==> config.mk <==
export PLATFORM = ihp-sg13g2
export DESIGN_NAME = gpio_pio_irq
export DESIGN_NICKNAME = d
export VERILOG_FILES = /design/src/rtl/gpio_pio_irq_pkg.sv /design/src/rtl/gpio_pio_irq_edge.sv /design/src/rtl/gpio_pio_irq.sv
export SDC_FILE = /design/constraint.sdc
export NUM_CORES = 1
export LEC_CHECK = 0
export BUFFER_PORTS_ARGS = -buffer_cell sg13g2_buf_2
export CAP_MARGIN = 20
export CORE_ASPECT_RATIO = 1.75
export CORE_MARGIN = 18
export CORE_UTILIZATION = 51
export DETAILED_ROUTE_END_ITERATION = 7
export GPL_TIMING_DRIVEN = 0
export PLACE_DENSITY = 0.87
export SYNTH_ARGS = -nofsm -noshare
export SYNTH_HDL_FRONTEND = slang
export SYNTH_SLANG_ARGS = --single-unit
==> constraint.sdc <==
create_clock -name clk -period 1.95 [get_ports clk]
set_input_delay 0.39 -clock clk [delete_from_list [all_inputs] [get_ports clk]]
set_output_delay 0.39 -clock clk [all_outputs]
set_load 0.01 [all_outputs]
==> src/rtl/gpio_pio_irq_pkg.sv <==
// Shared constants for the Avalon-MM parallel I/O block: register map
// offsets and the edge-capture mode enumeration.
package gpio_pio_irq_pkg;

  localparam logic [2:0] ADDR_DATA     = 3'd0;
  localparam logic [2:0] ADDR_DIR      = 3'd1;
  localparam logic [2:0] ADDR_IRQMASK  = 3'd2;
  localparam logic [2:0] ADDR_EDGECAP  = 3'd3;
  localparam logic [2:0] ADDR_OUTSET   = 3'd4;
  localparam logic [2:0] ADDR_OUTCLEAR = 3'd5;

  typedef enum logic [1:0] {
    EDGE_RISING  = 2'd0,
    EDGE_FALLING = 2'd1,
    EDGE_ANY     = 2'd2
  } edge_type_e;

endpackage

==> src/rtl/gpio_pio_irq_edge.sv <==
// Per-bit input synchroniser, one-cycle delay flop and edge detector,
// vectorised across all WIDTH pins.
module gpio_pio_irq_edge
  import gpio_pio_irq_pkg::*;
#(
  parameter int unsigned WIDTH       = 8,
  parameter int unsigned SYNC_STAGES = 2,
  parameter edge_type_e  EDGE_TYPE   = EDGE_RISING
) (
  input  logic             clk,
  input  logic             reset,
  input  logic [WIDTH-1:0] pin_in,
  output logic [WIDTH-1:0] sync_out,
  output logic [WIDTH-1:0] edge_out
);

  logic [SYNC_STAGES-1:0][WIDTH-1:0] sync_q;
  logic [WIDTH-1:0]                  dly_q;
  logic [SYNC_STAGES:0]              armed_q;
  logic [WIDTH-1:0]                  edge_sel;

  always_ff @(posedge clk or posedge reset) begin
    if (reset) begin
      sync_q  <= '0;
      dly_q   <= '0;
      armed_q <= '0;
    end else begin
      sync_q[0] <= pin_in;
      for (int unsigned i = 1; i < SYNC_STAGES; i++) begin
        sync_q[i] <= sync_q[i-1];
      end
      dly_q   <= sync_q[SYNC_STAGES-1];
      armed_q <= {armed_q[SYNC_STAGES-1:0], 1'b1};
    end
  end

  assign sync_out = sync_q[SYNC_STAGES-1];

  always_comb begin
    edge_sel = '0;
    case (EDGE_TYPE)
      EDGE_RISING:  edge_sel = sync_out & ~dly_q;
      EDGE_FALLING: edge_sel = ~sync_out & dly_q;
      EDGE_ANY:     edge_sel = sync_out ^ dly_q;
      default:      edge_sel = '0;
    endcase
  end

  // Detection waits until the delay flop holds a real post-reset pin sample,
  // so pins held high across reset release do not look like rising edges.
  assign edge_out = armed_q[SYNC_STAGES] ? edge_sel : '0;

endmodule

==> src/rtl/gpio_pio_irq.sv <==
// Avalon-MM parallel I/O port with per-bit direction, set/clear output
// access, synchronised inputs, edge capture and a masked level interrupt.
module gpio_pio_irq
  import gpio_pio_irq_pkg::*;
#(
  parameter int unsigned      WIDTH       = 8,
  parameter logic [WIDTH-1:0] RESET_VALUE = '0,
  parameter edge_type_e       EDGE_TYPE   = EDGE_RISING,
  parameter int unsigned      SYNC_STAGES = 2
) (
  input  logic             clk,
  input  logic             reset,
  input  logic [2:0]       address,
  input  logic             chipselect,
  input  logic             write_n,
  input  logic [31:0]      writedata,
  input  logic [WIDTH-1:0] in_port,
  output logic [31:0]      readdata,
  output logic [WIDTH-1:0] out_port,
  output logic [WIDTH-1:0] oe_port,
  output logic             irq
);

  logic [WIDTH-1:0] data_out;
  logic [WIDTH-1:0] direction;
  logic [WIDTH-1:0] irqmask;
  logic [WIDTH-1:0] edgecapture;
  logic [WIDTH-1:0] sync_in;
  logic [WIDTH-1:0] edge_det;
  logic [WIDTH-1:0] wd;
  logic [WIDTH-1:0] ec_clear;
  logic [31:0]      rd_next;
  logic             wr_en;
  logic             unused_writedata;

  assign wr_en            = chipselect & ~write_n;
  assign wd               = writedata[WIDTH-1:0];
  assign unused_writedata = ^writedata;
  assign ec_clear         = (wr_en && address == ADDR_EDGECAP) ? wd : '0;

  gpio_pio_irq_edge #(
    .WIDTH       (WIDTH),
    .SYNC_STAGES (SYNC_STAGES),
    .EDGE_TYPE   (EDGE_TYPE)
  ) u_edge (
    .clk      (clk),
    .reset    (reset),
    .pin_in   (in_port),
    .sync_out (sync_in),
    .edge_out (edge_det)
  );

  always_comb begin
    rd_next = '0;
    case (address)
      ADDR_DATA:    rd_next[WIDTH-1:0] = (data_out & direction) | (sync_in & ~direction);
      ADDR_DIR:     rd_next[WIDTH-1:0] = direction;
      ADDR_IRQMASK: rd_next[WIDTH-1:0] = irqmask;
      ADDR_EDGECAP: rd_next[WIDTH-1:0] = edgecapture;
      default:      rd_next = '0;
    endcase
  end

  always_ff @(posedge clk or posedge reset) begin
    if (reset) begin
      data_out    <= RESET_VALUE;
      direction   <= '0;
      irqmask     <= '0;
      edgecapture <= '0;
      readdata    <= '0;
      irq         <= 1'b0;
    end else begin
      if (wr_en) begin
        case (address)
          ADDR_DATA:     data_out  <= wd;
          ADDR_OUTSET:   data_out  <= data_out | wd;
          ADDR_OUTCLEAR: data_out  <= data_out & ~wd;
          ADDR_DIR:      direction <= wd;
          ADDR_IRQMASK:  irqmask   <= wd;
          default:       ;
        endcase
      end
      // A new edge is ORed in after the clear so a coincident set wins.
      edgecapture <= (edgecapture & ~ec_clear) | edge_det;
      irq         <= |(edgecapture & irqmask);
      readdata    <= rd_next;
    end
  end

  assign out_port = data_out;
  assign oe_port  = direction;

endmodule

==> ihp-sg13g2_excerpts/config.mk <==
# From ihp-sg13g2/config.mk (excerpt)
# A value set with ?= is a default, which the design's own settings replace.
export DONT_USE_CELLS += \
sg13g2_lgcp_1 \
sg13g2_sighold \
sg13g2_slgcp_1 \
sg13g2_dfrbp_2
export IO_PLACER_V ?= Metal2
export IO_PLACER_H ?= Metal3
export CORE_MARGIN ?= 17.5
export PLACE_DENSITY ?= 0.65
export MIN_ROUTING_LAYER    ?= Metal2
export MAX_ROUTING_LAYER    ?= Metal5
==> ihp-sg13g2_excerpts/tech.lef <==
# From ihp-sg13g2/lef/sg13g2_tech.lef (excerpt)
LAYER Metal2
  TYPE ROUTING ;
  DIRECTION VERTICAL ;
  PITCH 0.48 ;
  WIDTH 0.20 ;
END Metal2
LAYER Metal3
  TYPE ROUTING ;
  DIRECTION HORIZONTAL ;
  PITCH 0.42 ;
  WIDTH 0.20 ;
END Metal3
LAYER Metal4
  TYPE ROUTING ;
  DIRECTION VERTICAL ;
  PITCH 0.48 ;
  WIDTH 0.20 ;
END Metal4
LAYER Metal5
  TYPE ROUTING ;
  DIRECTION HORIZONTAL ;
  PITCH 0.42 ;
  WIDTH 0.20 ;
END Metal5
# From ihp-sg13g2/lef/sg13g2_stdcell.lef (excerpt)
SITE CoreSite
  CLASS CORE ;
  SIZE 0.48 BY 3.78 ;
END CoreSite
==> ihp-sg13g2_excerpts/setRC.tcl <==
# From ihp-sg13g2/setRC.tcl (excerpt)
# Resistance in kohm and capacitance in pF, per um of wire. Final timing uses extracted values instead.
set_layer_rc -layer Metal2 -resistance 2.53519E-03 -capacitance 1.69121E-04
set_layer_rc -layer Metal3 -resistance 1.54329E-03 -capacitance 1.82832E-04
set_layer_rc -layer Metal4 -resistance 6.31424E-04 -capacitance 1.66454E-04
set_layer_rc -layer Metal5 -resistance 6.84051E-04 -capacitance 8.57431E-05
set_wire_rc -signal -resistance 2.07259E-03 -capacitance 1.73072E-04
set_wire_rc -clock -resistance 2.48603E-03 -capacitance 1.44812E-04
==> ihp-sg13g2_excerpts/cells.lib <==
/* Excerpt of the cell library that the flow read, with its values unchanged. It holds, for a
   selection of cell families, the type with the most instances after synthesis (run 1). Some cells
   of the worst setup path after layout (run 1) are included. Delay tables are given for some arcs
   of that path. Further tables are examples, with their first few index points only. Everything
   else is left out. */
/* ihp-sg13g2/lib/sg13g2_stdcell_typ_1p20V_25C.lib */
library (sg13g2_stdcell_typ_1p20V_25C) {
  delay_model : table_lookup;
  capacitive_load_unit (1,pf);
  leakage_power_unit : "1pW";
  time_unit : "1ns";
  voltage_unit : "1V";
  input_threshold_pct_fall : 50;
  input_threshold_pct_rise : 50;
  nom_temperature : 25;
  nom_voltage : 1.2;
  output_threshold_pct_fall : 50;
  output_threshold_pct_rise : 50;
  slew_lower_threshold_pct_fall : 20;
  slew_lower_threshold_pct_rise : 20;
  slew_upper_threshold_pct_fall : 80;
  slew_upper_threshold_pct_rise : 80;
  operating_conditions (sg13g2_stdcell_typ_1p20V_25C) {
    process : 1;
    temperature : 25;
    voltage : 1.2;
  }
  power_lut_template (POWER_7x7ds1) {
    variable_1 : input_transition_time;
    variable_2 : total_output_net_capacitance;
  }
  lu_table_template (TIMING_DELAY_7x7ds1) {
    variable_1 : input_net_transition;
    variable_2 : total_output_net_capacitance;
  }
  power_lut_template (passive_POWER_7x1ds1) {
    variable_1 : input_transition_time;
  }
  cell (sg13g2_buf_1) {
    area : 7.2576;
    cell_leakage_power : 110.317;
    pin (X) {
      direction : "output";
      function : "A";
      max_capacitance : 0.3;
    }
    pin (A) {
      direction : "input";
      capacitance : 0.00226339;
      rise_capacitance : 0.00229273;
      fall_capacitance : 0.00223405;
    }
  }
  cell (sg13g2_buf_4) {
    area : 14.5152;
    pin (X) {
      direction : "output";
      function : "A";
      max_capacitance : 1.2;
      timing () {
        related_pin : "A";
        timing_sense : positive_unate;
        timing_type : combinational;
        cell_fall (TIMING_DELAY_7x7ds1) {
          index_1 ("0.0186, 0.0966, 0.174, 0.3294, 0.6408, 1.263, 2.5074");
          index_2 ("0.001, 0.0936, 0.156, 0.2592, 0.432, 0.72, 1.2");
          values ( \
            "0.0624446, 0.126646, 0.162059, 0.219971, 0.3164, 0.47678, 0.744084", \
            "0.0998451, 0.165055, 0.200625, 0.258456, 0.354944, 0.515315, 0.782426", \
            "0.124525, 0.191821, 0.227359, 0.285247, 0.381483, 0.541902, 0.809068", \
            "0.159644, 0.231784, 0.267445, 0.325087, 0.421314, 0.581694, 0.848629", \
            "0.206049, 0.287523, 0.324136, 0.381138, 0.476863, 0.636349, 0.903047", \
            "0.260422, 0.356317, 0.393672, 0.451581, 0.546171, 0.704788, 0.970741", \
            "0.316414, 0.433542, 0.476436, 0.536923, 0.632485, 0.792146, 1.05667" \
          );
        }
      }
    }
    pin (A) {
      direction : "input";
      capacitance : 0.00370215;
      rise_capacitance : 0.0038592;
      fall_capacitance : 0.00354511;
    }
  }
  cell (sg13g2_dfrbpq_1) {
    area : 48.9888;
    cell_leakage_power : 510.516;
    pin (Q) {
      direction : "output";
      function : "IQ";
      max_capacitance : 0.3;
    }
    pin (CLK) {
      direction : "input";
      capacitance : 0.00276968;
      rise_capacitance : 0.00296935;
      fall_capacitance : 0.00253673;
      internal_power () {
        rise_power (passive_POWER_7x1ds1) {
          index_1 ("0.0186, 0.0966, 0.174");
          values ( \
            "0.0110468, 0.0106605, 0.0106869" \
          );
        }
      }
    }
    pin (D) {
      direction : "input";
      capacitance : 0.00141962;
      rise_capacitance : 0.00140953;
      fall_capacitance : 0.00142972;
    }
    pin (RESET_B) {
      direction : "input";
      capacitance : 0.00508666;
      rise_capacitance : 0.00509659;
      fall_capacitance : 0.00507838;
    }
    ff (IQ,IQN) {
      clear : "RESET_B'";
      clocked_on : "CLK";
      next_state : "D";
    }
  }
  cell (sg13g2_mux2_1) {
    area : 18.144;
    cell_leakage_power : 246.339;
    pin (X) {
      direction : "output";
      function : "(!S*A0)+(S*A1)";
      max_capacitance : 0.3;
    }
    pin (A0) {
      direction : "input";
      capacitance : 0.00278055;
      rise_capacitance : 0.00282301;
      fall_capacitance : 0.00273808;
    }
    pin (A1) {
      direction : "input";
      capacitance : 0.00288461;
      rise_capacitance : 0.0029269;
      fall_capacitance : 0.00284232;
    }
    pin (S) {
      direction : "input";
      capacitance : 0.00505031;
      rise_capacitance : 0.00509659;
      fall_capacitance : 0.00500403;
    }
  }
  cell (sg13g2_nand2_1) {
    area : 7.2576;
    cell_leakage_power : 81.2456;
    pin (Y) {
      direction : "output";
      function : "!(A*B)";
      max_capacitance : 0.3;
    }
    pin (A) {
      direction : "input";
      capacitance : 0.00288593;
      rise_capacitance : 0.00292764;
      fall_capacitance : 0.00284422;
    }
    pin (B) {
      direction : "input";
      capacitance : 0.00297812;
      rise_capacitance : 0.00309603;
      fall_capacitance : 0.0028602;
    }
  }
  cell (sg13g2_nand3_1) {
    area : 9.072;
    pin (Y) {
      direction : "output";
      function : "!(A*B*C)";
      max_capacitance : 0.3;
      timing () {
        related_pin : "C";
        timing_sense : negative_unate;
        timing_type : combinational;
        cell_fall (TIMING_DELAY_7x7ds1) {
          index_1 ("0.0186, 0.0966, 0.174, 0.3294, 0.6408, 1.263, 2.5074");
          index_2 ("0.001, 0.0234, 0.039, 0.0648, 0.108, 0.18, 0.3");
          values ( \
            "0.0571511, 0.192513, 0.285443, 0.439264, 0.696317, 1.12471, 1.839", \
            "0.0828929, 0.223763, 0.317191, 0.471129, 0.728545, 1.15743, 1.87152", \
            "0.099889, 0.250183, 0.344842, 0.499122, 0.756678, 1.18554, 1.8998", \
            "0.123249, 0.295429, 0.395541, 0.55316, 0.811579, 1.24064, 1.95658", \
            "0.153729, 0.37037, 0.482429, 0.65214, 0.919915, 1.35218, 2.06685", \
            "0.191117, 0.4857, 0.621321, 0.817591, 1.11162, 1.56554, 2.29138", \
            "0.248953, 0.650458, 0.832689, 1.07665, 1.42319, 1.93123, 2.70611" \
          );
        }
      }
    }
    pin (A) {
      direction : "input";
      capacitance : 0.00287977;
      rise_capacitance : 0.00291574;
      fall_capacitance : 0.0028438;
    }
    pin (B) {
      direction : "input";
      capacitance : 0.00300949;
      rise_capacitance : 0.00311491;
      fall_capacitance : 0.00290407;
    }
    pin (C) {
      direction : "input";
      capacitance : 0.00297917;
      rise_capacitance : 0.00310025;
      fall_capacitance : 0.00285809;
    }
  }
  cell (sg13g2_nor2_2) {
    area : 10.8864;
    pin (Y) {
      direction : "output";
      function : "!(A+B)";
      max_capacitance : 0.3;
      timing () {
        related_pin : "B";
        timing_sense : negative_unate;
        timing_type : combinational;
        cell_rise (TIMING_DELAY_7x7ds1) {
          index_1 ("0.0186, 0.0966, 0.174, 0.3294, 0.6408, 1.263, 2.5074");
          index_2 ("0.001, 0.0234, 0.039, 0.0648, 0.108, 0.18, 0.3");
          values ( \
            "0.0310609, 0.0993172, 0.144975, 0.219761, 0.344584, 0.552478, 0.899323", \
            "0.0515849, 0.133242, 0.179925, 0.255235, 0.380412, 0.588677, 0.935714", \
            "0.062146, 0.161613, 0.212425, 0.289809, 0.415365, 0.623506, 0.970105", \
            "0.0767924, 0.204997, 0.266687, 0.354271, 0.486423, 0.696637, 1.04305", \
            "0.0960221, 0.26652, 0.346924, 0.456857, 0.612191, 0.839146, 1.19266", \
            "0.121341, 0.34647, 0.454533, 0.599503, 0.797765, 1.07213, 1.46405", \
            "0.153764, 0.45101, 0.594452, 0.790402, 1.05603, 1.41106, 1.90204" \
          );
        }
      }
    }
    pin (A) {
      direction : "input";
      capacitance : 0.00580332;
      rise_capacitance : 0.0057576;
      fall_capacitance : 0.00584904;
    }
    pin (B) {
      direction : "input";
      capacitance : 0.00560432;
      rise_capacitance : 0.00575112;
      fall_capacitance : 0.00545751;
    }
  }
  cell (sg13g2_o21ai_1) {
    area : 9.072;
    cell_leakage_power : 126.64;
    pin (Y) {
      direction : "output";
      function : "!((A1+A2)*B1)";
      max_capacitance : 0.3;
      internal_power () {
        related_pin : "B1";
        rise_power (POWER_7x7ds1) {
          index_1 ("0.0186, 0.0966");
          index_2 ("0.001, 0.0234, 0.039");
          values ( \
            "0.00172614, 0.00224959, 0.00224182", \
            "0.00156982, 0.00200902, 0.00204874" \
          );
        }
      }
    }
    pin (A1) {
      direction : "input";
      capacitance : 0.00337155;
      rise_capacitance : 0.00346418;
      fall_capacitance : 0.00327892;
    }
    pin (A2) {
      direction : "input";
      capacitance : 0.0033406;
      rise_capacitance : 0.00352754;
      fall_capacitance : 0.00315366;
    }
    pin (B1) {
      direction : "input";
      capacitance : 0.00320963;
      rise_capacitance : 0.00329962;
      fall_capacitance : 0.00311964;
    }
  }
}
==> Yosys cells after proc, flatten, opt, wreduce, memory -nomap -nowiden <==
Index checks and enable logic that the tools add are counted.
{ "classes": {"eq_ne": 5, "mux": 4, "bitwise_logic": 15, "n_reduce_logical": 7} }
{ "ops": {"columns": ["operator", "n"], "rows": [
  ["$and 8x8->8", 6],
  ["$not 8->8", 4],
  ["$pmux 8 s4", 1],
  ["$or 8x8->8", 3],
  ["$pmux 8 s3", 1],
  ["$mux 8", 2],
  ["$reduce_or 8->1", 1],
  ["$eq 3x2->1 const B", 2],
  ["$eq 3x3->1 const B", 2],
  ["$reduce_and 2->1", 3],
  ["$eq 3x1->1 const B", 1],
  ["$logic_not 3->1", 1],
  ["$reduce_bool 3->1", 1],
  ["$and 1x1->1", 1],
  ["$logic_and 1x1->1", 1],
  ["$not 1->1", 1]
]} }
{ "word_totals": {"reg_bits": 68, "inputBits": 47, "out_inout_bits": 49, "wordCells": 41} }

==> Logic depth before layout (Yosys ltp) <==
Gate-level depths: netlist (run 1).
{ "depth": {"word_depth": 7, "mapped_depth": 6, "ltp_nobuf": 4} }

==> Modules after synthesis <==
A second synthesis (run 1) with hierarchy kept.
{ "hier_totals": {"hier_cells": 263, "hier_area_um2": 5360.9} }
{ "by_module_without_submodules": {"columns": ["module", "instances", "cells_per_inst", "area_per_inst_um2"], "rows": [
  ["gpio_pio_irq", 1, 210, 3840.5],
  ["gpio_pio_irq_edge", 1, 53, 1520.5]
]} }

==> Worst setup path after synthesis (run 1) <==
OpenSTA, ideal clock, no wires.
{ "synth_timing": {"kind": "input port to flip-flop", "startpoint": "input chipselect", "endpoint": "register direction[0], in the netlist oe_port[0]", "setup_time_ns": 0.122, "arrival_time_ns": 1.053, "slack_ns": 0.775, "cell_stages": 5, "cell_sequence": "nor2b_2 -> nand3_1 -> buf_4 -> nor2_2 -> mux2_1"} }
{ "synth_via": {"elab_chain_cells": 2} }
{ "synth_rtl": {"columns": ["element", "line_no", "text"], "rows": [
  ["start, declared", "gpio_pio_irq.sv:14", "input logic chipselect,"],
  ["$and 1x1->1", "gpio_pio_irq.sv:36", "assign wr_en = chipselect & ~write_n;"],
  ["$reduce_and 2->1 (no source line)", null, null],
  ["end signal, assigned", "gpio_pio_irq.sv:78", "ADDR_DIR: direction <= wd;"],
  ["end, declared", "gpio_pio_irq.sv:25", "logic [WIDTH-1:0] direction;"]
]} }
No other way between the ends.
A chain may end at the register's enable or synchronous reset.

==> Worst setup path after layout (run 1) <==
{ "layout_timing": {"startpoint": "input chipselect", "endpoint": "register direction[6], in the netlist oe_port[6]"} }
The elaborated chain is that of the path after synthesis.

==> The excerpt's cells in the synthesized netlist (run 1) <==
{ "synth_cells_by_type": {"columns": ["cell_type", "n", "area_um2"], "rows": [
  ["dfrbpq_1", 68, 3331.2],
  ["o21ai_1", 36, 326.6],
  ["buf_1", 30, 217.7],
  ["nand2_1", 19, 137.9],
  ["mux2_1", 16, 290.3],
  ["nand3_1", 7, 63.5],
  ["nor2_2", 2, 21.8],
  ["buf_4", 1, 14.5],
  ["types not in the excerpt (18)", 83, 765.5],
  ["total", 262, 5169.0]
]} }

==> Slew, load and delay along the final worst setup path (run 1) <==
With extracted wires. A load is pins plus wire; the timer also models wire resistance, so a delay can differ from the table's value at that load.
{ "layout_launch": {"kind": "input port to flip-flop", "port_arrival_ns": 0.3900} }
{ "layout_arcs": {"columns": ["cell_type", "arc", "edge_in_out", "wire_delay_in_ns", "input_slew_ns", "load_cap_pF", "arc_delay_ns", "t_out_ns"], "rows": [
  ["buf_2", "A -> X", "rise -> rise", 0.0000, 0.0001, 0.0044, 0.0524, 0.4424],
  ["nor2b_2", "B_N -> Y", "rise -> rise", 0.0000, 0.0203, 0.0230, 0.1443, 0.5867],
  ["nand3_1", "C -> Y", "rise -> fall", 0.0001, 0.1089, 0.0048, 0.1094, 0.6962],
  ["buf_4", "A -> X", "fall -> fall", 0.0000, 0.0722, 0.0216, 0.1025, 0.7988],
  ["buf_1", "A -> X", "fall -> fall", 0.0001, 0.0319, 0.0487, 0.1696, 0.9685],
  ["nor2_2", "B -> Y", "fall -> rise", 0.0009, 0.1550, 0.0748, 0.3096, 1.2790],
  ["mux2_1", "S -> X", "rise -> fall", 0.0018, 0.3221, 0.0031, 0.2284, 1.5092]
]} }
{ "layout_capture": {"arrival_time_ns": 1.5092, "required_time_ns": 2.1665, "slack_ns": 0.6573} }

==> results of run 1 <==
[Yosys cell counts, types with 2 or more instances]
cell / instances
buf_1: 30
mux2_1: 16
nor2_1: 8
dfrbpq_1: 68
nor2b_1: 9
a221oi_1: 4
inv_1: 11
buf_2: 3
o21ai_1: 36
nand3_1: 7
a22oi_1: 5
a21oi_1: 15
nand3b_1: 7
nand4_1: 2
nand2b_1: 11
nor2_2: 2
nand2_1: 19
[power by group through the flow]
stage	clock network [mW]	registers [mW]	logic (mW)
final	1.02	2.11	0.315
after CTS	1.04	2.11	0.316
after global routing	1.10	2.12	0.354
after detailed placement	0	2.13	0.314
after global placement	0	2.13	0.294
after floorplan	0	2.13	0.170
[state kept, by name (all words and copies together) (netlist names)]
register         count
edgecapture          8
irq                  1
irqmask              8
oe_port              8
out_port             8
readdata             8
u_edge.armed_q       3
u_edge.dly_q         8
u_edge.sync_out      8
u_edge.sync_q        8
[worst reg2reg max path, delay by kind of cell (launching register included)]
family / cells / stage delay, ns
AO/OA/AOI/OAI: 2 / 0.15
AND/OR/NAND/NOR: 2 / 0.21
flip-flops: 1 / 0.22
[layout make-up]
type	instances	area [sq um]
Multi-Input combinational cell	147	1500
Clock buffer	17	392
Sequential cell	68	3330
Tie cell	25	181
Fill cell	454	3400
Timing Repair Buffer	65	555
Inverter	11	59.9
Buffer	34	259
Clock inverter	12	65.3
[cell families (layout without fill, tap and decap cells)]
group | after synthesis | count (layout)
AND/OR/NAND/NOR | 70 | 70
buffers and inverters | 45 | 139
AO/OA/AOI/OAI | 61 | 61
flip-flops | 68 | 68
multiplexers | 16 | 16
other | 2 | 25
[how the worst max path moves through the flow]
| stage | start | to | slack [ns] | depth (start not counted) |
|---|---|---|---|---|
| final | chipselect | oe_port[6]$_DFFE_PP0P_ | 0.66 | 7 |
| after global routing | chipselect | oe_port[1]$_DFFE_PP0P_ | 0.55 | 7 |
| after CTS | chipselect | oe_port[6]$_DFFE_PP0P_ | 0.64 | 7 |
| after detailed placement | chipselect | oe_port[6]$_DFFE_PP0P_ | 0.30 | 7 |
| after global placement | reset | oe_port[4]$_DFFE_PP0P_ | -0.25 | 2 |
| after floorplan | reset | edgecapture[0]$_DFF_PP0_ | 0.16 | 1 |
[stage by stage]
step / hold WS [ns] / setup TNS [ns] / setup slack, ns / std cells
2_1_floorplan: 0.184 / 0 / 0.164 / 285
3_3_place_gp: 0.184 / -16.36 / -0.249 / 331
3_5_place_dp: 0.184 / 0 / 0.302 / 350
4_1_cts: 0.127 / 0 / 0.635 / 379
5_1_grt: 0.109 / 0 / 0.546 / 379
6_report: 0.143 / 0 / 0.657 / 379
[layer usage]
metal   up-vias  global-route usage
Metal2      945               0.217
Metal4        0              0.0129
Metal3      118               0.109
Metal1     1129                   -
Metal5        -                   0
==> impl_metrics.py, run 1 <==
metrics = {
    "status": {
        "status": "complete, but fails checks",
        "violations": "max-fanout violations",
    },
    "worst_hold_path": {
        "whs_path_depth": 1,
        "hp-start": "in_port[1]",
        "min_to": "u_edge.sync_q[1]$_DFF_PP0_",
        "hp-class": "in2reg",
    },
    "global_route": {
        "grt_pass1_vias": 2314,
        "grt_max_degree": 17,
        "antenna_found_initial": 0,
        "grtUsageTotal": 0.0813,
        "grt_pass1_wl_microns": 16200,
        "gr-total-overflow": 0,
    },
    "logic_synthesis": {
        "synthFlopType": "dfrbpq_1",
        "synth_cells": 262,
        "ys_seq_elements": 68,
        "yosys_warnings": 1,
        "ys_top_cells_by_area": "dfrbpq_1 (64%), o21ai_1 (6.3%), mux2_1 (5.6%)",
        "synth_compound_area_frac": 0.114,
        "syn_area_sq_um": 5170,
        "yosysUniqueCellTypes": 26,
        "synth-xor-area-share": 0,
        "yosysTopAreaCellShare": 0.644,
        "yosys.area.top_type": "dfrbpq_1",
        "ys_seq_area_frac": 0.644,
        "avgSynthCellArea_sq_um": 19.7,
        "synth_comb_area_leader": "simple AND/OR/NAND/NOR gates",
        "yosys.area_share.simple": 0.121,
        "synth.area.mux_share": 0.0562,
    },
    "sta": {
        "fin_crit_ns": 1.29,
        "rsz0062_at_grt": "no",
        "clock_skew_ns": 0.00283,
        "fmax_ghz": 0.774,
        "finalCritPeriodShare": 0.663,
        "drv_fanout": 1,
        "hold_viol": 0,
        "setup_viol": 0,
        "slew_headroom": 0.872,
        "worst_pin_slew_ns": 0.322,
        "slew_violations": 0,
    },
    "placement": {
        "io_buffers": 46,
        "dpl_cell_area_sq_um": 5890,
        "gp_congestion": 0.536,
        "place_hpwl_microns": 7970,
    },
    "power_and_ir_drop": {
        "switching_share": 0.179,
        "power_frac_seq": 0.613,
        "clkPwrFrac": 0.296,
        "p_leak_nw": 257,
        "combPwrFrac": 0.091,
        "irDropWorstVdd_v": 0.00354,
        "p_int_mw": 2.83,
        "power_density_nw_per_um2": 543,
        "power_mw": 3.44,
        "p_sw_uw": 616,
    },
    "cells_and_area": {
        "most-common-layout-cells": "dfrbpq_1 (68), buf_1 (49), buf_2 (49), o21ai_1 (36), tielo (24)",
        "antenna_cells": 0,
        "finish.instance_area_sq_um": 6350,
        "layout.nets": 416,
        "final_util": 0.651,
        "layout_commonest_cell": "dfrbpq_1",
        "syn_to_final_growth_pct": 22.8,
        "drive_above_1_share": 0.185,
    },
    "floorplan": {
        "tapCellCount": 0,
        "die_w_microns": 112,
        "die_y_microns": 169,
        "dieArea_sq_um": 19000,
        "placementRows": 34,
        "ioPinCount": 96,
        "start_util": 0.530,
        "core_sq_um": 9750,
    },
    "routing": {
        "wire_per_inst_microns": 26.9,
        "routed_wirelength_microns": 10200,
        "drt_iter0_drc": 159,
        "drtAntennaViolNets": 0,
        "detail_route.vias_per_cell": 5.78,
        "wl_metal4_microns": 1180,
        "post-route-drc-count": 0,
        "vias": 2192,
        "drt_first_pass_iters": 4,
        "metal2Wirelength_microns": 5010,
        "wl_metal3_microns": 4000,
        "top_layer": "Metal4",
    },
    "clock_tree": {
        "cts_setup_buffers": 0,
        "clkTransAtPathRegs_ns": 0.03,
        "cts_resized": 0,
        "cts_tree": "done",
        "cts_made_buffers": 17,
        "cts_max_path_buffers": 2,
        "cts_sinks": 68,
        "cts_hold_buf": 0,
        "cts-root-buf": "buf_4",
        "htreeDepth": 4,
        "clock_latency_ns": 0.33,
    },
    "critical_path": {
        "cp_slowest_stage_delay_ns": 0.31,
        "critPathCaptureType": "flop",
        "path_class": "in2reg",
        "worstPathArrival_ns": 1.51,
        "cp_max_fo": 8,
        "path_cells": "buf_2, nor2b_2, nand3_1, buf_4, buf_1, nor2_2, mux2_1",
        "reg2reg_slack_ns": 1.24,
        "r2r_end": "readdata[4]$_DFF_PP0_",
        "regToRegStartpoint": "edgecapture[4]$_DFF_PP0_",
        "crit_family": "simple AND/OR/NAND/NOR gates",
        "cp-start-kind": "primary input",
        "worst_path_max_delay_cell": "nor2_2",
        "critical_path_buf_inv_count": 3,
        "required_ns": 2.17,
        "r2r.worst_path.cells": 4,
    },
    "flow_run": {
        "cap_violations": 0,
    },
}
(Power assumes the default switching activity.)
==> run 2: changes to the inputs <==
- ABC_AREA: default -> 1
- CORE_UTILIZATION: 51 -> 52
- clock period: 1.95 -> 1.26 ns (I/O delays scaled with it)
==> impl_metrics.py, run 2 <==
metrics = {
    "status": {
        "status": "complete, but fails checks",
        "violations": "max-fanout violations",
    },
    "routing": {
        "drtAntennaViolNets": 0,
        "detail_route.vias_per_cell": 5.46,
        "routed_wirelength_microns": 11200,
        "vias": 2541,
        "drt_iter0_drc": 224,
        "post-route-drc-count": 0,
        "wire_per_inst_microns": 24.1,
        "drt_first_pass_iters": 4,
    },
    "floorplan": {
        "start_util": 0.538,
        "core_sq_um": 10300,
        "ioPinCount": 96,
        "die_y_microns": 173,
        "tapCellCount": 0,
        "dieArea_sq_um": 19700,
        "placementRows": 35,
        "die_w_microns": 114,
    },
    "critical_path": {
        "regToRegStartpoint": "u_edge.armed_q[2]$_DFF_PP0_",
        "cp_max_fo": 8,
        "r2r_end": "edgecapture[0]$_DFF_PP0_",
        "path_class": "in2reg",
        "reg2reg_slack_ns": 0.61,
        "cp-start-kind": "primary input",
        "required_ns": 1.45,
        "critPathCaptureType": "flop",
        "worstPathArrival_ns": 1.20,
        "worstSetupStartpoint": "address[1]",
        "r2r.worst_path.cells": 2,
        "endpoint": "oe_port[2]$_DFFE_PP0P_",
    },
    "placement": {
        "io_buffers": 46,
        "dp.cells": 428,
        "place_hpwl_microns": 8430,
        "dpl_cell_area_sq_um": 6260,
        "post-place-ws_ns": -0.0681,
        "gp_congestion": 0.530,
    },
    "global_route": {
        "grt_max_degree": 17,
        "grt_pass1_vias": 2492,
        "gr-total-overflow": 0,
        "grt_pass1_wl_microns": 17300,
        "grtUsageTotal": 0.0848,
        "antenna_found_initial": 0,
    },
    "logic_synthesis": {
        "yosysUniqueCellTypes": 23,
        "synthFlopType": "dfrbpq_1",
        "syn_area_sq_um": 5540,
        "synth_common_cells": "nand2_1 (130), dfrbpq_1 (68), buf_1 (26), nand3_1 (25), nor2b_1 (17)",
        "ys_seq_elements": 68,
        "yosysTopAreaCellShare": 0.602,
        "synth.most_common_cell": "nand2_1",
        "avgSynthCellArea_sq_um": 16.3,
        "ys_seq_area_frac": 0.602,
        "ys_top_cells_by_area": "dfrbpq_1 (60%), nand2_1 (17%), nand3_1 (4.1%)",
        "yosys_warnings": 1,
        "yosys.area.top_type": "dfrbpq_1",
        "synth_cells": 340,
    },
    "clock_tree": {
        "cts_sinks": 68,
        "cts_max_path_buffers": 2,
        "clkTransAtPathRegs_ns": 0.03,
        "cts_made_buffers": 17,
        "htreeDepth": 4,
        "cts_setup_buffers": 0,
        "cts-root-buf": "buf_4",
        "clock_latency_ns": 0.33,
        "cts_tree": "done",
        "cts_hold_buf": 7,
        "cts_resized": 0,
    },
    "sta": {
        "slew_violations": 0,
        "setup_tns_ns": 0,
        "fmax_ghz": 0.992,
        "setup_viol": 0,
        "finalCritPeriodShare": 0.800,
        "drv_fanout": 1,
        "fin_crit_ns": 1.01,
        "clock_skew_ns": 0.00307,
        "rsz0062_at_grt": "no",
        "worst_pin_slew_ns": 0.369,
        "layout_setup_ws_ns": 0.252,
        "slew_headroom": 0.853,
        "hold_viol": 0,
        "whs_ns": 0.142,
    },
    "cells_and_area": {
        "layout.nets": 502,
        "finish.instance_area_sq_um": 6850,
        "syn_to_final_growth_pct": 23.7,
        "antenna_cells": 0,
        "drive_above_1_share": 0.170,
        "final_util": 0.666,
        "most-common-layout-cells": "nand2_1 (130), dfrbpq_1 (68), buf_2 (48), buf_1 (45), inv_1 (27)",
        "finalNonFillerCells": 465,
        "fill_cells": 493,
        "layout_commonest_cell": "nand2_1",
    },
    "power_and_ir_drop": {
        "clkPwrFrac": 0.295,
        "power_frac_seq": 0.609,
        "power_mw": 5.37,
        "power_density_nw_per_um2": 784,
        "p_int_mw": 4.38,
        "combPwrFrac": 0.096,
        "irDropWorstVdd_v": 0.0402,
        "switching_share": 0.184,
        "p_leak_nw": 263,
        "p_sw_uw": 990,
    },
    "worst_hold_path": {
        "hp-class": "in2reg",
    },
    "flow_run": {
        "cap_violations": 0,
    },
}
[run 2: routing by layer]
layer	routed length, microns	share of wire	vias up	GRT usage
Metal2	5990	0.53	1106	0.239
Metal3	4320	0.38	101	0.111
Metal5	26	0.0023	-	0
Metal4	884	0.079	3	0.00313
Metal1	-	-	1331	-
[run 2: power by group through the flow]
stage	clock network (mW)	logic (mW)	registers [mW]
2_1_floorplan	0	0.262	3.30
3_3_place_gp	0	0.469	3.29
3_5_place_dp	0	0.498	3.30
4_1_cts	1.61	0.514	3.27
5_1_grt	1.71	0.577	3.29
6_report	1.58	0.516	3.27
[run 2: final cells by class]
| type | count | area (sq um) | share of cell area |
|---|---|---|---|
| sequential | 68 | 3330 | 0.486 |
| timing repair buffer | 73 | 686 | 0.100 |
| inverter | 18 | 111 | 0.0162 |
| buffer | 32 | 283 | 0.0413 |
| clock buffer | 17 | 392 | 0.0572 |
| tie | 25 | 181 | 0.0265 |
| clock inverter | 12 | 65.3 | 0.00954 |
| multi-input combinational | 220 | 1800 | 0.263 |
[run 2: cells by family after synthesis]
logic type | share of synthesized area
AND/OR/NAND/NOR | 0.292
buffers and inverters | 0.0708
other | 0.00262
AO/OA/AOI/OAI | 0.0328
flip-flops | 0.602
[run 2: worst max-delay path, cell delays in order]
cell and delay, ns:
buf_8 0.06, buf_1 0.15, nor2_2 0.14, nand2_2 0.16, buf_4 0.13, buf_1 0.18
o21ai_1 0.13
[run 2: how the worst min path moves through the flow]
stage,slack (ns),cells after the start,endpoint,startpoint
6_report,0.14,3,oe_port[4]$_DFFE_PP0P_,writedata[4]
5_1_grt,0.13,3,oe_port[4]$_DFFE_PP0P_,writedata[4]
4_1_cts,0.004,1,u_edge.sync_q[5]$_DFF_PP0_,in_port[5]
3_5_place_dp,0.18,0,u_edge.sync_out[2]$_DFF_PP0_,u_edge.sync_q[2]$_DFF_PP0_
3_3_place_gp,0.18,0,u_edge.armed_q[2]$_DFF_PP0_,u_edge.armed_q[1]$_DFF_PP0_
2_1_floorplan,0.18,0,u_edge.armed_q[1]$_DFF_PP0_,u_edge.armed_q[0]$_DFF_PP0_
==> run 3: changes to the inputs <==
- clock period: 1.26 -> 1.05 ns (I/O delays scaled with it)
==> impl_metrics.py, run 3 (same netlist as run 2, synthesis figures left out) <==
metrics = {
    "clock_tree": {
        "cts_tree": "done",
        "cts_setup_buffers": 0,
        "clkTransAtPathRegs_ns": 0.03,
        "cts_hold_buf": 8,
        "cts_max_path_buffers": 2,
        "cts_resized": 0,
        "htreeDepth": 4,
        "cts_sinks": 68,
        "cts-root-buf": "buf_4",
        "clock_latency_ns": 0.33,
        "cts_made_buffers": 17,
    },
    "routing": {
        "detail_route.vias_per_cell": 5.51,
        "wl_metal3_microns": 4270,
        "drtAntennaViolNets": 0,
        "wire_per_inst_microns": 24.0,
        "metal2Wirelength_microns": 5890,
        "vias": 2564,
        "drt_first_pass_iters": 4,
        "drt_iter0_drc": 207,
        "post-route-drc-count": 0,
        "routed_wirelength_microns": 11100,
        "wl_metal4_microns": 930,
    },
    "power_and_ir_drop": {
        "p_int_mw": 5.26,
        "p_sw_mw": 1.18,
        "power_mw": 6.44,
        "clkPwrFrac": 0.294,
        "power_density_nw_per_um2": 940,
        "irDropWorstVdd_v": 0.0482,
        "power_frac_seq": 0.610,
        "p_leak_nw": 263,
        "switching_share": 0.184,
        "combPwrFrac": 0.096,
    },
    "cells_and_area": {
        "finish.instance_area_sq_um": 6850,
        "final_util": 0.666,
        "antenna_cells": 0,
        "layout_commonest_cell": "nand2_1",
        "layout.nets": 502,
        "syn_to_final_growth_pct": 23.7,
        "drive_above_1_share": 0.170,
        "most-common-layout-cells": "nand2_1 (130), dfrbpq_1 (68), buf_2 (48), buf_1 (45), inv_1 (27)",
    },
    "critical_path": {
        "critPathCaptureType": "flop",
        "critical_path_buf_inv_count": 4,
        "path_class": "in2reg",
        "worst_path_max_delay_cell": "buf_1",
        "cp_slowest_stage_delay_ns": 0.18,
        "cp_max_fo": 8,
        "required_ns": 1.24,
        "crit_family": "buffers and inverters",
        "worst_path_most_repeated_cell": "buf_1",
        "path_cells": "buf_8, buf_1, nor2_2, nand2_2, buf_4, buf_1, o21ai_1",
        "worstPathArrival_ns": 1.15,
        "cp-start-kind": "primary input",
    },
    "floorplan": {
        "placementRows": 35,
        "die_w_microns": 114,
        "die_y_microns": 173,
        "core_sq_um": 10300,
        "ioPinCount": 96,
        "tapCellCount": 0,
        "dieArea_sq_um": 19700,
        "start_util": 0.538,
    },
    "global_route": {
        "antenna_found_initial": 0,
        "grt_max_degree": 17,
        "grt_pass1_wl_microns": 17200,
        "gr-total-overflow": 0,
        "grtUsageTotal": 0.0844,
        "grt_pass1_vias": 2495,
    },
    "sta": {
        "setup_tns_ns": 0,
        "slew_violations": 0,
        "hold_viol": 0,
        "clock_skew_ns": 0.00399,
        "setup_viol": 0,
        "slew_headroom": 0.823,
        "drv_fanout": 1,
        "finalCritPeriodShare": 0.916,
        "worst_pin_slew_ns": 0.444,
        "fin_crit_ns": 0.962,
        "fmax_ghz": 1.04,
        "rsz0062_at_grt": "no",
        "layout_setup_ws_ns": 0.0878,
    },
    "placement": {
        "post-place-ws_ns": -0.236,
        "gp_congestion": 0.530,
        "place_hpwl_microns": 8430,
        "dpl_cell_area_sq_um": 6260,
        "io_buffers": 46,
    },
    "worst_hold_path": {
        "hp-class": "in2reg",
    },
    "status": {
        "status": "complete, but fails checks",
        "violations": "max-fanout violations",
    },
    "flow_run": {
        "cap_violations": 0,
    },
}
[run 3: final cells by class]
cell class,instances,area (sq um)
Buffer,32,283
Multi-Input combinational cell,220,1800
Sequential cell,68,3330
Clock inverter,12,65.3
Timing Repair Buffer,73,686
Tie cell,25,181
Clock buffer,17,392
Inverter,18,111
Fill cell,494,3440
[run 3: metal layers]
layer,vias to the layer above,GRT usage,part of all wire
Metal1,1329,-,-
Metal2,1111,0.237,0.53
Metal3,117,0.112,0.38
Metal4,7,0.00313,0.083
Metal5,-,0,0.0052
[run 3: path summary, 6_finish.rpt]
kind / from / endpoint / slack [ns] / cells after the start
worst max-delay path: address[1] / oe_port[2]$_DFFE_PP0P_ / 0.09 / 7
worst min-delay path: writedata[4] / oe_port[4]$_DFFE_PP0P_ / 0.1 / 3
worst max register to register: u_edge.armed_q[2]$_DFF_PP0_ / edgecapture[0]$_DFF_PP0_ / 0.41 / 2
worst min register to register: u_edge.armed_q[1]$_DFF_PP0_ / u_edge.armed_q[2]$_DFF_PP0_ / 0.19 / 0
max in group asynchronous: reset / out_port[5]$_DFFE_PP0P_ / 0.13 / 6
min in group asynchronous: reset / readdata[2]$_DFF_PP0_ / 0.36 / 4
[run 3: worst reg2reg max path: cells and delay by family (launching register included)]
kind	cells	stage delay (ns)
AND/OR/NAND/NOR	2	0.21
flip-flops	1	0.32
[run 3: power groups by stage]
stage / logic [mW] / registers (mW) / clock network (mW)
6_report: 0.617 / 3.93 / 1.90
5_1_grt: 0.692 / 3.95 / 2.04
4_1_cts: 0.619 / 3.93 / 1.93
3_5_place_dp: 0.597 / 3.96 / 0
3_3_place_gp: 0.563 / 3.95 / 0
2_1_floorplan: 0.314 / 3.95 / 0
[run 3: metrics by stage]
stage,hold WS (ns),cells
finish,0.0968,465
global route,0.0905,465
CTS,0.0851,465
detailed placement,0.184,428
global placement,0.184,409
floorplan,0.184,363
